===== src/rtl/dmem_port_arbiter_if.sv =====
// Signal bundle between two requesters, the arbiter and a shared byte-write RAM port.
// The slave modport is the arbiter's view; master is the surrounding system.
interface dmem_port_arbiter_if #(
  parameter int unsigned ADDR_WIDTH = 11,
  parameter int unsigned NUM_COL    = 4,
  parameter int unsigned COL_WIDTH  = 8
);
  localparam int unsigned DATA_WIDTH = NUM_COL * COL_WIDTH;

  logic                  req0_valid;
  logic                  req0_ready;
  logic [ADDR_WIDTH-1:0] req0_addr;
  logic [NUM_COL-1:0]    req0_we;
  logic [DATA_WIDTH-1:0] req0_wdata;
  logic                  req0_lock;
  logic                  rsp0_valid;
  logic [DATA_WIDTH-1:0] rsp0_rdata;

  logic                  req1_valid;
  logic                  req1_ready;
  logic [ADDR_WIDTH-1:0] req1_addr;
  logic [NUM_COL-1:0]    req1_we;
  logic [DATA_WIDTH-1:0] req1_wdata;
  logic                  req1_lock;
  logic                  rsp1_valid;
  logic [DATA_WIDTH-1:0] rsp1_rdata;

  logic                  ram_en;
  logic [NUM_COL-1:0]    ram_we;
  logic [ADDR_WIDTH-1:0] ram_addr;
  logic [DATA_WIDTH-1:0] ram_din;
  logic [DATA_WIDTH-1:0] ram_dout;
  logic                  lock_abort;

  modport slave (
    input  req0_valid, req0_addr, req0_we, req0_wdata, req0_lock,
    input  req1_valid, req1_addr, req1_we, req1_wdata, req1_lock,
    input  ram_dout,
    output req0_ready, rsp0_valid, rsp0_rdata,
    output req1_ready, rsp1_valid, rsp1_rdata,
    output ram_en, ram_we, ram_addr, ram_din, lock_abort
  );

  modport master (
    output req0_valid, req0_addr, req0_we, req0_wdata, req0_lock,
    output req1_valid, req1_addr, req1_we, req1_wdata, req1_lock,
    output ram_dout,
    input  req0_ready, rsp0_valid, rsp0_rdata,
    input  req1_ready, rsp1_valid, rsp1_rdata,
    input  ram_en, ram_we, ram_addr, ram_din, lock_abort
  );
endinterface


===== src/rtl/dmem_port_arbiter.sv =====
// Two-requester arbiter for one shared RAM port: round-robin grants, locked bursts
// bounded by LOCK_MAX beats, and single-cycle response routing from a registered owner tag.
module dmem_port_arbiter #(
  parameter int unsigned ADDR_WIDTH = 11,
  parameter int unsigned NUM_COL    = 4,
  parameter int unsigned COL_WIDTH  = 8,
  parameter int unsigned LOCK_MAX   = 8
) (
  input logic               clk,
  input logic               rst,
  dmem_port_arbiter_if.slave bus
);
  localparam int unsigned DATA_WIDTH = NUM_COL * COL_WIDTH;
  localparam int unsigned CNT_W      = $clog2(LOCK_MAX + 1);

  typedef enum logic [1:0] {ARB, LOCK0, LOCK1} state_e;

  state_e           state_q, state_d;
  logic             prio_q, prio_d;   // requester favoured on the next both-valid ARB cycle
  logic [CNT_W-1:0] cnt_q, cnt_d;
  logic [CNT_W-1:0] beat_cnt;
  logic             abort_q, abort_d;
  logic             rsp_pend_q;
  logic             owner_q;

  logic             gnt;
  logic             rdy0, rdy1;
  logic             acc;
  logic             lock_sel;

  logic [ADDR_WIDTH-1:0] addr_sel;
  logic [NUM_COL-1:0]    we_sel;
  logic [DATA_WIDTH-1:0] din_sel;

  // Grant selection, accept detection and lock/counter next-state
  always_comb begin
    state_d  = state_q;
    prio_d   = prio_q;
    cnt_d    = cnt_q;
    abort_d  = 1'b0;
    gnt      = 1'b0;
    rdy0     = 1'b0;
    rdy1     = 1'b0;

    case (state_q)
      ARB: begin
        gnt  = (bus.req0_valid & bus.req1_valid) ? prio_q : bus.req1_valid;
        rdy0 = bus.req0_valid & ~gnt;
        rdy1 = bus.req1_valid & gnt;
      end
      LOCK0: rdy0 = 1'b1;
      LOCK1: begin
        gnt  = 1'b1;
        rdy1 = 1'b1;
      end
      default: ;
    endcase

    if (rst) begin
      rdy0 = 1'b0;
      rdy1 = 1'b0;
    end

    acc      = (bus.req0_valid & rdy0) | (bus.req1_valid & rdy1);
    lock_sel = gnt ? bus.req1_lock : bus.req0_lock;
    beat_cnt = (state_q == ARB) ? CNT_W'(1) : cnt_q + CNT_W'(1);

    if (acc) begin
      prio_d = ~gnt;
      if (!lock_sel) begin
        state_d = ARB;
        cnt_d   = '0;
      end else if (beat_cnt >= CNT_W'(LOCK_MAX)) begin
        // Burst hit its limit: the beat completes but ownership is revoked
        state_d = ARB;
        cnt_d   = '0;
        abort_d = 1'b1;
      end else begin
        state_d = gnt ? LOCK1 : LOCK0;
        cnt_d   = beat_cnt;
      end
    end
  end

  always_ff @(posedge clk) begin
    if (rst) begin
      state_q    <= ARB;
      prio_q     <= 1'b0;
      cnt_q      <= '0;
      abort_q    <= 1'b0;
      rsp_pend_q <= 1'b0;
      owner_q    <= 1'b0;
    end else begin
      state_q    <= state_d;
      prio_q     <= prio_d;
      cnt_q      <= cnt_d;
      abort_q    <= abort_d;
      rsp_pend_q <= acc;
      owner_q    <= gnt;
    end
  end

  assign addr_sel = gnt ? bus.req1_addr  : bus.req0_addr;
  assign we_sel   = gnt ? bus.req1_we    : bus.req0_we;
  assign din_sel  = gnt ? bus.req1_wdata : bus.req0_wdata;

  assign bus.req0_ready = rdy0;
  assign bus.req1_ready = rdy1;
  assign bus.ram_en     = acc;
  assign bus.ram_we     = acc ? we_sel : '0;
  assign bus.ram_addr   = addr_sel;
  assign bus.ram_din    = din_sel;

  // RAM read data is registered, so it lines up with the tagged response cycle
  assign bus.rsp0_valid = rsp_pend_q & ~owner_q & ~rst;
  assign bus.rsp1_valid = rsp_pend_q &  owner_q & ~rst;
  assign bus.rsp0_rdata = bus.ram_dout;
  assign bus.rsp1_rdata = bus.ram_dout;
  assign bus.lock_abort = abort_q & ~rst;
endmodule


===== src/flat_wrapper.sv =====
// flat-port wrapper written by rule: the top's interface ports become plain ports
module dmem_port_arbiter_flat 
#(
  parameter int unsigned ADDR_WIDTH = 11,
  parameter int unsigned NUM_COL    = 4,
  parameter int unsigned COL_WIDTH  = 8,
  parameter int unsigned LOCK_MAX   = 8
)
  (clk, rst, bus_req0_valid, bus_req0_addr, bus_req0_we, bus_req0_wdata, bus_req0_lock, bus_req1_valid, bus_req1_addr, bus_req1_we, bus_req1_wdata, bus_req1_lock, bus_ram_dout, bus_req0_ready, bus_rsp0_valid, bus_rsp0_rdata, bus_req1_ready, bus_rsp1_valid, bus_rsp1_rdata, bus_ram_en, bus_ram_we, bus_ram_addr, bus_ram_din, bus_lock_abort);
  dmem_port_arbiter_if #(.ADDR_WIDTH(ADDR_WIDTH), .NUM_COL(NUM_COL), .COL_WIDTH(COL_WIDTH)) bus_i ();
  input logic clk;
  input logic rst;
  input wire logic [$bits(bus_i.req0_valid)-1:0] bus_req0_valid;
  input wire logic [$bits(bus_i.req0_addr)-1:0] bus_req0_addr;
  input wire logic [$bits(bus_i.req0_we)-1:0] bus_req0_we;
  input wire logic [$bits(bus_i.req0_wdata)-1:0] bus_req0_wdata;
  input wire logic [$bits(bus_i.req0_lock)-1:0] bus_req0_lock;
  input wire logic [$bits(bus_i.req1_valid)-1:0] bus_req1_valid;
  input wire logic [$bits(bus_i.req1_addr)-1:0] bus_req1_addr;
  input wire logic [$bits(bus_i.req1_we)-1:0] bus_req1_we;
  input wire logic [$bits(bus_i.req1_wdata)-1:0] bus_req1_wdata;
  input wire logic [$bits(bus_i.req1_lock)-1:0] bus_req1_lock;
  input wire logic [$bits(bus_i.ram_dout)-1:0] bus_ram_dout;
  output wire logic [$bits(bus_i.req0_ready)-1:0] bus_req0_ready;
  output wire logic [$bits(bus_i.rsp0_valid)-1:0] bus_rsp0_valid;
  output wire logic [$bits(bus_i.rsp0_rdata)-1:0] bus_rsp0_rdata;
  output wire logic [$bits(bus_i.req1_ready)-1:0] bus_req1_ready;
  output wire logic [$bits(bus_i.rsp1_valid)-1:0] bus_rsp1_valid;
  output wire logic [$bits(bus_i.rsp1_rdata)-1:0] bus_rsp1_rdata;
  output wire logic [$bits(bus_i.ram_en)-1:0] bus_ram_en;
  output wire logic [$bits(bus_i.ram_we)-1:0] bus_ram_we;
  output wire logic [$bits(bus_i.ram_addr)-1:0] bus_ram_addr;
  output wire logic [$bits(bus_i.ram_din)-1:0] bus_ram_din;
  output wire logic [$bits(bus_i.lock_abort)-1:0] bus_lock_abort;
  assign bus_i.req0_valid = bus_req0_valid;
  assign bus_i.req0_addr = bus_req0_addr;
  assign bus_i.req0_we = bus_req0_we;
  assign bus_i.req0_wdata = bus_req0_wdata;
  assign bus_i.req0_lock = bus_req0_lock;
  assign bus_i.req1_valid = bus_req1_valid;
  assign bus_i.req1_addr = bus_req1_addr;
  assign bus_i.req1_we = bus_req1_we;
  assign bus_i.req1_wdata = bus_req1_wdata;
  assign bus_i.req1_lock = bus_req1_lock;
  assign bus_i.ram_dout = bus_ram_dout;
  assign bus_req0_ready = bus_i.req0_ready;
  assign bus_rsp0_valid = bus_i.rsp0_valid;
  assign bus_rsp0_rdata = bus_i.rsp0_rdata;
  assign bus_req1_ready = bus_i.req1_ready;
  assign bus_rsp1_valid = bus_i.rsp1_valid;
  assign bus_rsp1_rdata = bus_i.rsp1_rdata;
  assign bus_ram_en = bus_i.ram_en;
  assign bus_ram_we = bus_i.ram_we;
  assign bus_ram_addr = bus_i.ram_addr;
  assign bus_ram_din = bus_i.ram_din;
  assign bus_lock_abort = bus_i.lock_abort;
  dmem_port_arbiter #(.ADDR_WIDTH(ADDR_WIDTH), .NUM_COL(NUM_COL), .COL_WIDTH(COL_WIDTH), .LOCK_MAX(LOCK_MAX)) u_core (.clk(clk), .rst(rst), .bus(bus_i));
endmodule

===== config.mk =====
export PLATFORM = asap7
export DESIGN_NAME = dmem_port_arbiter_flat
export DESIGN_NICKNAME = d
export VERILOG_FILES = /design/src/rtl/dmem_port_arbiter_if.sv /design/src/rtl/dmem_port_arbiter.sv /design/src/flat_wrapper.sv
export SDC_FILE = /design/constraint.sdc
export NUM_CORES = 1
export LEC_CHECK = 0
export ABC_AREA = 1
export BUFFER_PORTS_ARGS = -buffer_cell BUFx2_ASAP7_75t_R
export CAP_MARGIN = 20
export CORE_MARGIN = 2
export CORE_UTILIZATION = 35
export CORNER = WC
export DETAILED_ROUTE_END_ITERATION = 8
export PLACE_DENSITY_LB_ADDON = 0.08
export SKIP_LAST_GASP = 1
export SYNTH_ARGS = -nofsm -noshare
export SYNTH_HDL_FRONTEND = slang
export SYNTH_SLANG_ARGS = --single-unit

===== constraint.sdc =====
# times in ps, capacitances in fF
create_clock -name clk -period 1120 [get_ports clk]
set_input_delay 168 -clock clk [delete_from_list [all_inputs] [get_ports clk]]
set_output_delay 168 -clock clk [all_outputs]
set_load 5 [all_outputs]

==> results of run 1 <==
-- registers in the layout, indices dropped and copies added (netlist names) --
register / cells
u_core.prio_q: 1
u_core.owner_q: 1
u_core.state_q: 2
u_core.cnt_q: 3
u_core.abort_q: 1
u_core.rsp_pend_q: 1
-- through the flow --
step	std cells	total power (W)	hold slack [ps]	setup WS, ps	instance area (sq um)
finish	390	0.00004774	111.7	325.3	31.01
global route	390	0.00004968	116.2	293.2	31.01
CTS	390	0.00004826	112.4	320.8	31.01
detailed placement	386	0.00004047	113.1	321.5	30.59
global placement	386	0.00004050	112.2	325.0	30.59
floorplan	249	0.00003815	106.3	496.0	23.33
-- worst paths after layout --
check	from	endpoint	cells after the start
worst max register to register	u_core.state_q[1]	u_core.state_q[1]	6
worst min register to register	u_core.cnt_q[1]	u_core.cnt_q[1]	3
worst min-delay path	u_core.cnt_q[1]	u_core.cnt_q[1]	3
worst max-delay path	bus_req1_valid	bus_ram_din[23]	8
-- worst reg2reg max path, delay by kind of cell, from the launching register on --
kind            cells  stage delay [ps]
compound gates      3              166
simple gates        1               63
buf+inv             2              169
flops               1              111
-- Yosys cell counts --
| cell | number | area [sq um] |
|---|---|---|
| DFFHQNx1 | 9 | 2.624 |
| INVx2 | 2 | 0.1166 |
| AOI21x1 | 10 | 1.166 |
| INVx1 | 9 | 0.3937 |
| NAND2x1 | 6 | 0.5249 |
| INVx8 | 1 | 0.1458 |
| BUFx12f | 1 | 0.2624 |
| BUFx2 | 73 | 5.322 |
| AO21x1 | 49 | 4.287 |
| OAI21x1 | 10 | 1.166 |
| AND2x2 | 53 | 4.636 |
| BUFx3 | 1 | 0.08748 |
| NAND2x2 | 2 | 0.2916 |
| AND3x1 | 3 | 0.2624 |
| NOR2x1 | 15 | 1.312 |
| OR3x1 | 1 | 0.08748 |
| NAND3x1 | 3 | 0.4811 |
| NOR3x1 | 1 | 0.1604 |
-- routing by layer --
metal  up-vias  global-route usage [%]
M2        1032                   13.88
M6           0                  0.9481
M4         120                   5.045
M1         902                       -
M5          39                   4.330
M7           -                       0
M3         212                   10.04
-- final cells by class --
cell class / count / area (sq um) / share of cell area (%)
Inverter: 12 / 0.6561 / 2.116
Multi-Input combinational cell: 153 / 14.38 / 46.36
Timing Repair Buffer: 154 / 11.24 / 36.25
Sequential cell: 9 / 2.624 / 8.463
Clock buffer: 4 / 0.4228 / 1.363
Tap cell: 58 / 1.691 / 5.454
-- power by group through the flow --
| stage | logic (W) | clock network [W] | registers [W] |
|---|---|---|---|
| detailed placement | 0.0000317 | 0 | 0.00000879 |
| global placement | 0.0000317 | 0 | 0.00000878 |
| CTS | 0.0000318 | 0.00000798 | 0.00000851 |
| global route | 0.0000329 | 0.00000825 | 0.00000853 |
| floorplan | 0.0000294 | 0 | 0.00000873 |
| finish | 0.0000314 | 0.00000786 | 0.00000850 |
-- kinds of logic after synthesis --
logic type	after synthesis	share of synthesized area [%]
flip-flops	9	11.25
AO/OA/AOI/OAI	69	28.38
AND/OR/NAND/NOR	84	33.25
buffers and inverters	87	27.13
==> impl_metrics.tcl, run 1 <==
set metrics [dict create \
    grt_setup_unrepaired "no" \
    layout_min_cycle_time_ps 794.7 \
    critical_path_peak_fanout 29 \
    tightestPinTransition_ps 234.5 \
    htree_num_levels 1 \
    die_y_um 12.16 \
    seq_power_share_pct 17.8 \
    postSynthRegisterBits 9 \
    grt_start_max_net_pins 51 \
    post_synth_inst_count 249 \
    route.top_layer_used "M6" \
    route.layer.m2.wl_um 299 \
    yosys_warnings 1 \
    synth.avg_cell_area_sq_um 0.09369 \
    vias_per_cell 5.910 \
    coreArea_sq_um 63.42 \
    numCtsBuffers 3 \
    dpl.hpwl_um 753.5 \
    power_per_cell_area_nw_per_um2 1539 \
    clock_tree_from_tritoncts "done" \
    synth_sequential_area_ratio_pct 11.25 \
    largest_stage_delay_on_the_critical_path_ps 127 \
    post_cts.resized_instances 0 \
    timing.final.crit_share_pct 70.95 \
    drt-initial-drc-count 21 \
    timing.slew.headroom_pct 26.71 \
    signal_arrival_time_at_the_worst_endpoint_ps 627 \
    cp-start-kind "primary input" \
    critical_path_required_ps 952 \
    die_area_sq_um 148.0 \
    syn_area_sq_um 23.33 \
    initial_core_util_pct 36.78 \
    detail_route.drc_violations 0 \
    timing.critical_path.to_type "primary output" \
    grt_pass1_vias 2189 \
    clk_pin_slew_ps 33 \
    pwr-share-comb_pct 65.7 \
    io-pin-count 249 \
    m4_wirelength_um 161 \
    flow.area_growth_from_synthesis_pct 32.94 \
    globalRouteTotalUtil_pct 6.751 \
    worstHoldPathType "reg2reg" \
    port_buffers 152 \
    tns_ps 0 \
    path_delay_family "buffers and inverters" \
    mappedNetlistNets 381 \
    post_cts.repair.setup_buffers 0 \
    slew_viol_final 0 \
    crit_type "in2out" \
    clockPowerShare_pct 16.5 \
    power.ir.vdd_worst_mv 0.3519 \
    report.final.setup_viol 0 \
    clkLatencyLatePin_ps 59 \
    fmax_mhz 1258 \
    route.antenna.remaining_nets 0 \
    fillers 363 \
    vias 2305 \
    wire_per_inst_um 2.218 \
    layout.cells.most_common "BUFx2" \
    cts-root-buf "BUFx2" \
    cts_sinks 9 \
    maxCapViolations 0 \
    setup_slack_on_the_worst_flop_to_flop_path_ps 610 \
    timing.final.hold_violations 0 \
    clock_tree.buffer_depth 2 \
    layout.cells.most_common_list "156 x BUFx2, 53 x AND2x2, 49 x AO21x1" \
    internal-power_w 0.00002720 \
    crit_path_cell_trace "BUFx2 > INVx2 > AOI21x1 > OAI21x1 > BUFx2 > AND2x2 > AO21x1 > BUFx2" \
    worst-path-buf-inv 4 \
    final_net_count 465 \
    grt_first_pass_wirelength_um 1283 \
    total_switching_power_w 0.00002017 \
    power.share.switching_pct 42.26 \
    die-width_um 12.16 \
    gp_congestion 0.5650 \
    grt_overflow_total 0 \
    rows 29 \
    critical-path-slowest-cell "BUFx2" \
    run_status "finished, final reports clean" \
    leakage_nw 368.7 \
    drtPass1Iterations 2 \
    post_route_skew_ps 6.096 \
    final_util_pct 48.90 \
    final_layout_size_suffix_gt1_share_pct 65.06 \
    synth.distinct_cells 18 \
    wl_um 865 \
    m3RoutedLength_um 281 \
    cts_hold_buf 0 \
    antenna_cells_inserted 0 \
    timing.critical_path.mode_cell "BUFx2" \
]
(Power assumes the default switching activity.)
==> run 2: changes to the inputs <==
--- a/config.mk
+++ b/config.mk
@@ -9,7 +9,7 @@
 export BUFFER_PORTS_ARGS = -buffer_cell BUFx2_ASAP7_75t_R
 export CAP_MARGIN = 20
 export CORE_MARGIN = 2
-export CORE_UTILIZATION = 35
+export CORE_UTILIZATION = 34
 export CORNER = WC
 export DETAILED_ROUTE_END_ITERATION = 8
 export PLACE_DENSITY_LB_ADDON = 0.08
==> constraint.sdc (replaced) <==
# times in ps, capacitances in fF
create_clock -name clk -period 810 [get_ports clk]
set_input_delay 121.5 -clock clk [delete_from_list [all_inputs] [get_ports clk]]
set_output_delay 121.5 -clock clk [all_outputs]
set_load 5 [all_outputs]
==> run 2 against run 1 <==
Power increased by 31%. Clock power decreased by 1%. Core utilization decreased by 2.3 points. Cell count increased by 0.51%. Die area increased by 2.0%. Critical endpoint is now bus_ram_we[2].
==> impl_metrics.tcl, run 2 (synthesized netlist as in run 1, its figures left out) <==
set metrics [dict create \
    vias 2306 \
    grt_setup_unrepaired "no" \
    coreArea_sq_um 66.48 \
    gr-usage-m3_pct 10.38 \
    worst-r2r-cell-count 7 \
    timing.final.hold_violations 0 \
    run_status "finished, final reports clean" \
    cp-start-kind "register" \
    die-width_um 12.28 \
    power.ir.vdd_worst_mv 0.3933 \
    final_net_count 465 \
    tns_ps 0 \
    final_layout_size_suffix_gt1_share_pct 65.06 \
    worst_slack_ps 186.1 \
    io-pin-count 249 \
    pwr-share-comb_pct 68.9 \
    initial_core_util_pct 35.09 \
    worstHoldEndpoint "u_core.state_q[1]" \
    grtUsagem4_pct 3.834 \
    layout.cells.most_common "BUFx2" \
    dpl.hpwl_um 771.5 \
    die_y_um 12.28 \
    wl_um 883 \
    grt_start_max_net_pins 52 \
    hp-start "rst" \
    critical_path_peak_fanout 51 \
    total_switching_power_w 0.00002775 \
    largestRegisters "u_core.cnt_q: 3 flops, u_core.state_q: 2 flops" \
    largest_reg_flops 3 \
    htree_num_levels 1 \
    vias_per_cell 5.883 \
    numCtsBuffers 3 \
    setup_slack_on_the_worst_flop_to_flop_path_ps 350 \
    clkLatencyLatePin_ps 58 \
    place_ws_ps 196.6 \
    tightestPinTransition_ps 188.0 \
    cts_hold_buf 0 \
    critical_path_required_ps 689 \
    drtPass1Iterations 2 \
    seq_power_share_pct 18.8 \
    regMostFlops "u_core.cnt_q" \
    detail_route.drc_violations 0 \
    cts_sinks 9 \
    route.antenna.remaining_nets 0 \
    internal-power_w 0.00003453 \
    grt_pass1_vias 2168 \
    reg2reg_from "u_core.state_q[1]" \
    power.share.switching_pct 44.30 \
    flow.area_growth_from_synthesis_pct 32.69 \
    timing.final.crit_share_pct 77.03 \
    post_cts.repair.setup_buffers 0 \
    power_per_cell_area_nw_per_um2 2024 \
    crit-reg2reg-capture "u_core.state_q[0]" \
    clock_tree_from_tritoncts "done" \
    antenna_cells_inserted 0 \
    signal_arrival_time_at_the_worst_endpoint_ps 502 \
    timing.critical_path.to_type "primary output" \
    die_area_sq_um 150.9 \
    post_cts.resized_instances 0 \
    crit_type "reg2out" \
    grt_first_pass_wirelength_um 1247 \
    grt.m2_usage_pct 12.30 \
    fmax_mhz 1603 \
    leakage_nw 365.9 \
    worstHoldPathType "in2reg" \
    maxCapViolations 0 \
    layout.cells.most_common_list "156 x BUFx2, 53 x AND2x2, 49 x AO21x1" \
    layout_min_cycle_time_ps 623.9 \
    hold_depth 2 \
    port_buffers 152 \
    fillers 418 \
    report.final.setup_viol 0 \
    grt_overflow_total 0 \
    cts-root-buf "BUFx2" \
    wire_per_inst_um 2.253 \
    clk_pin_slew_ps 29 \
    gp_congestion 0.5493 \
    clock_tree.buffer_depth 2 \
    slew_viol_final 0 \
    timing.slew.headroom_pct 41.24 \
    rows 30 \
    globalRouteTotalUtil_pct 6.561 \
    clockPowerShare_pct 12.4 \
    busiest_layer "M2" \
    post_route_skew_ps 3.325 \
    drt-initial-drc-count 34 \
]
## run 2: worst max path at each step
stage | cells past startpoint | start | end
after global placement | 9 | bus_req1_valid | bus_ram_we[2]
after CTS | 7 | u_core.state_q[1] | bus_ram_we[3]
after global routing | 7 | u_core.state_q[1] | bus_ram_we[3]
final | 7 | u_core.state_q[1] | bus_ram_we[2]
after floorplan | 7 | rst | bus_ram_we[0]
after detailed placement | 9 | bus_req1_valid | bus_ram_we[3]
## run 2: cell type report
type | count | area, sq um | area share [%]
Sequential cell | 9 | 2.624 | 8.479
Inverter | 12 | 0.6561 | 2.120
Clock buffer | 4 | 0.2916 | 0.9421
Tap cell | 60 | 1.750 | 5.652
Timing Repair Buffer | 154 | 11.26 | 36.36
Multi-Input combinational cell | 153 | 14.38 | 46.44
## run 2: critical path, stage by stage, from the launching register on
cell and delay, ps:
DFFHQNx1 110, INVx1 41, OAI21x1 25, BUFx3 92, AND2x2 60, AO21x1 24
AND2x2 29, BUFx2 42
## run 2: power groups by stage
stage | sequential, W | combinational (W) | clock, W
6_report | 0.0000118 | 0.0000431 | 0.00000775
2_1_floorplan | 0.0000121 | 0.0000406 | 0
5_1_grt | 0.0000118 | 0.0000451 | 0.00000826
3_5_place_dp | 0.0000121 | 0.0000437 | 0
4_1_cts | 0.0000118 | 0.0000437 | 0.00000782
3_3_place_gp | 0.0000121 | 0.0000437 | 0
## run 2: metrics by stage
| step | util (%) | instances | hold WS, ps | total power [W] | cell area, sq um |
|---|---|---|---|---|---|
| after floorplan | - | 249 | 106.3 | 0.00005265 | 23.33 |
| after global placement | 46.12 | 388 | 115.5 | 0.00005582 | 30.66 |
| after detailed placement | 46.12 | 388 | 116.5 | 0.00005581 | 30.66 |
| after CTS | 46.56 | 392 | 110.5 | 0.00006332 | 30.95 |
| after global routing | 46.56 | 392 | 110.4 | 0.00006519 | 30.95 |
| final | 46.56 | 392 | 110.9 | 0.00006266 | 30.95 |
## run 2: layer usage
metal  part of all wire [%]  up-vias  wire length (um)
M7                        0        -                 0
M6                      2.4        4                21
M5                       17       58               146
M4                       16      129               141
M3                       33      202               293
M2                       32     1011               280
M1                        -      902                 -
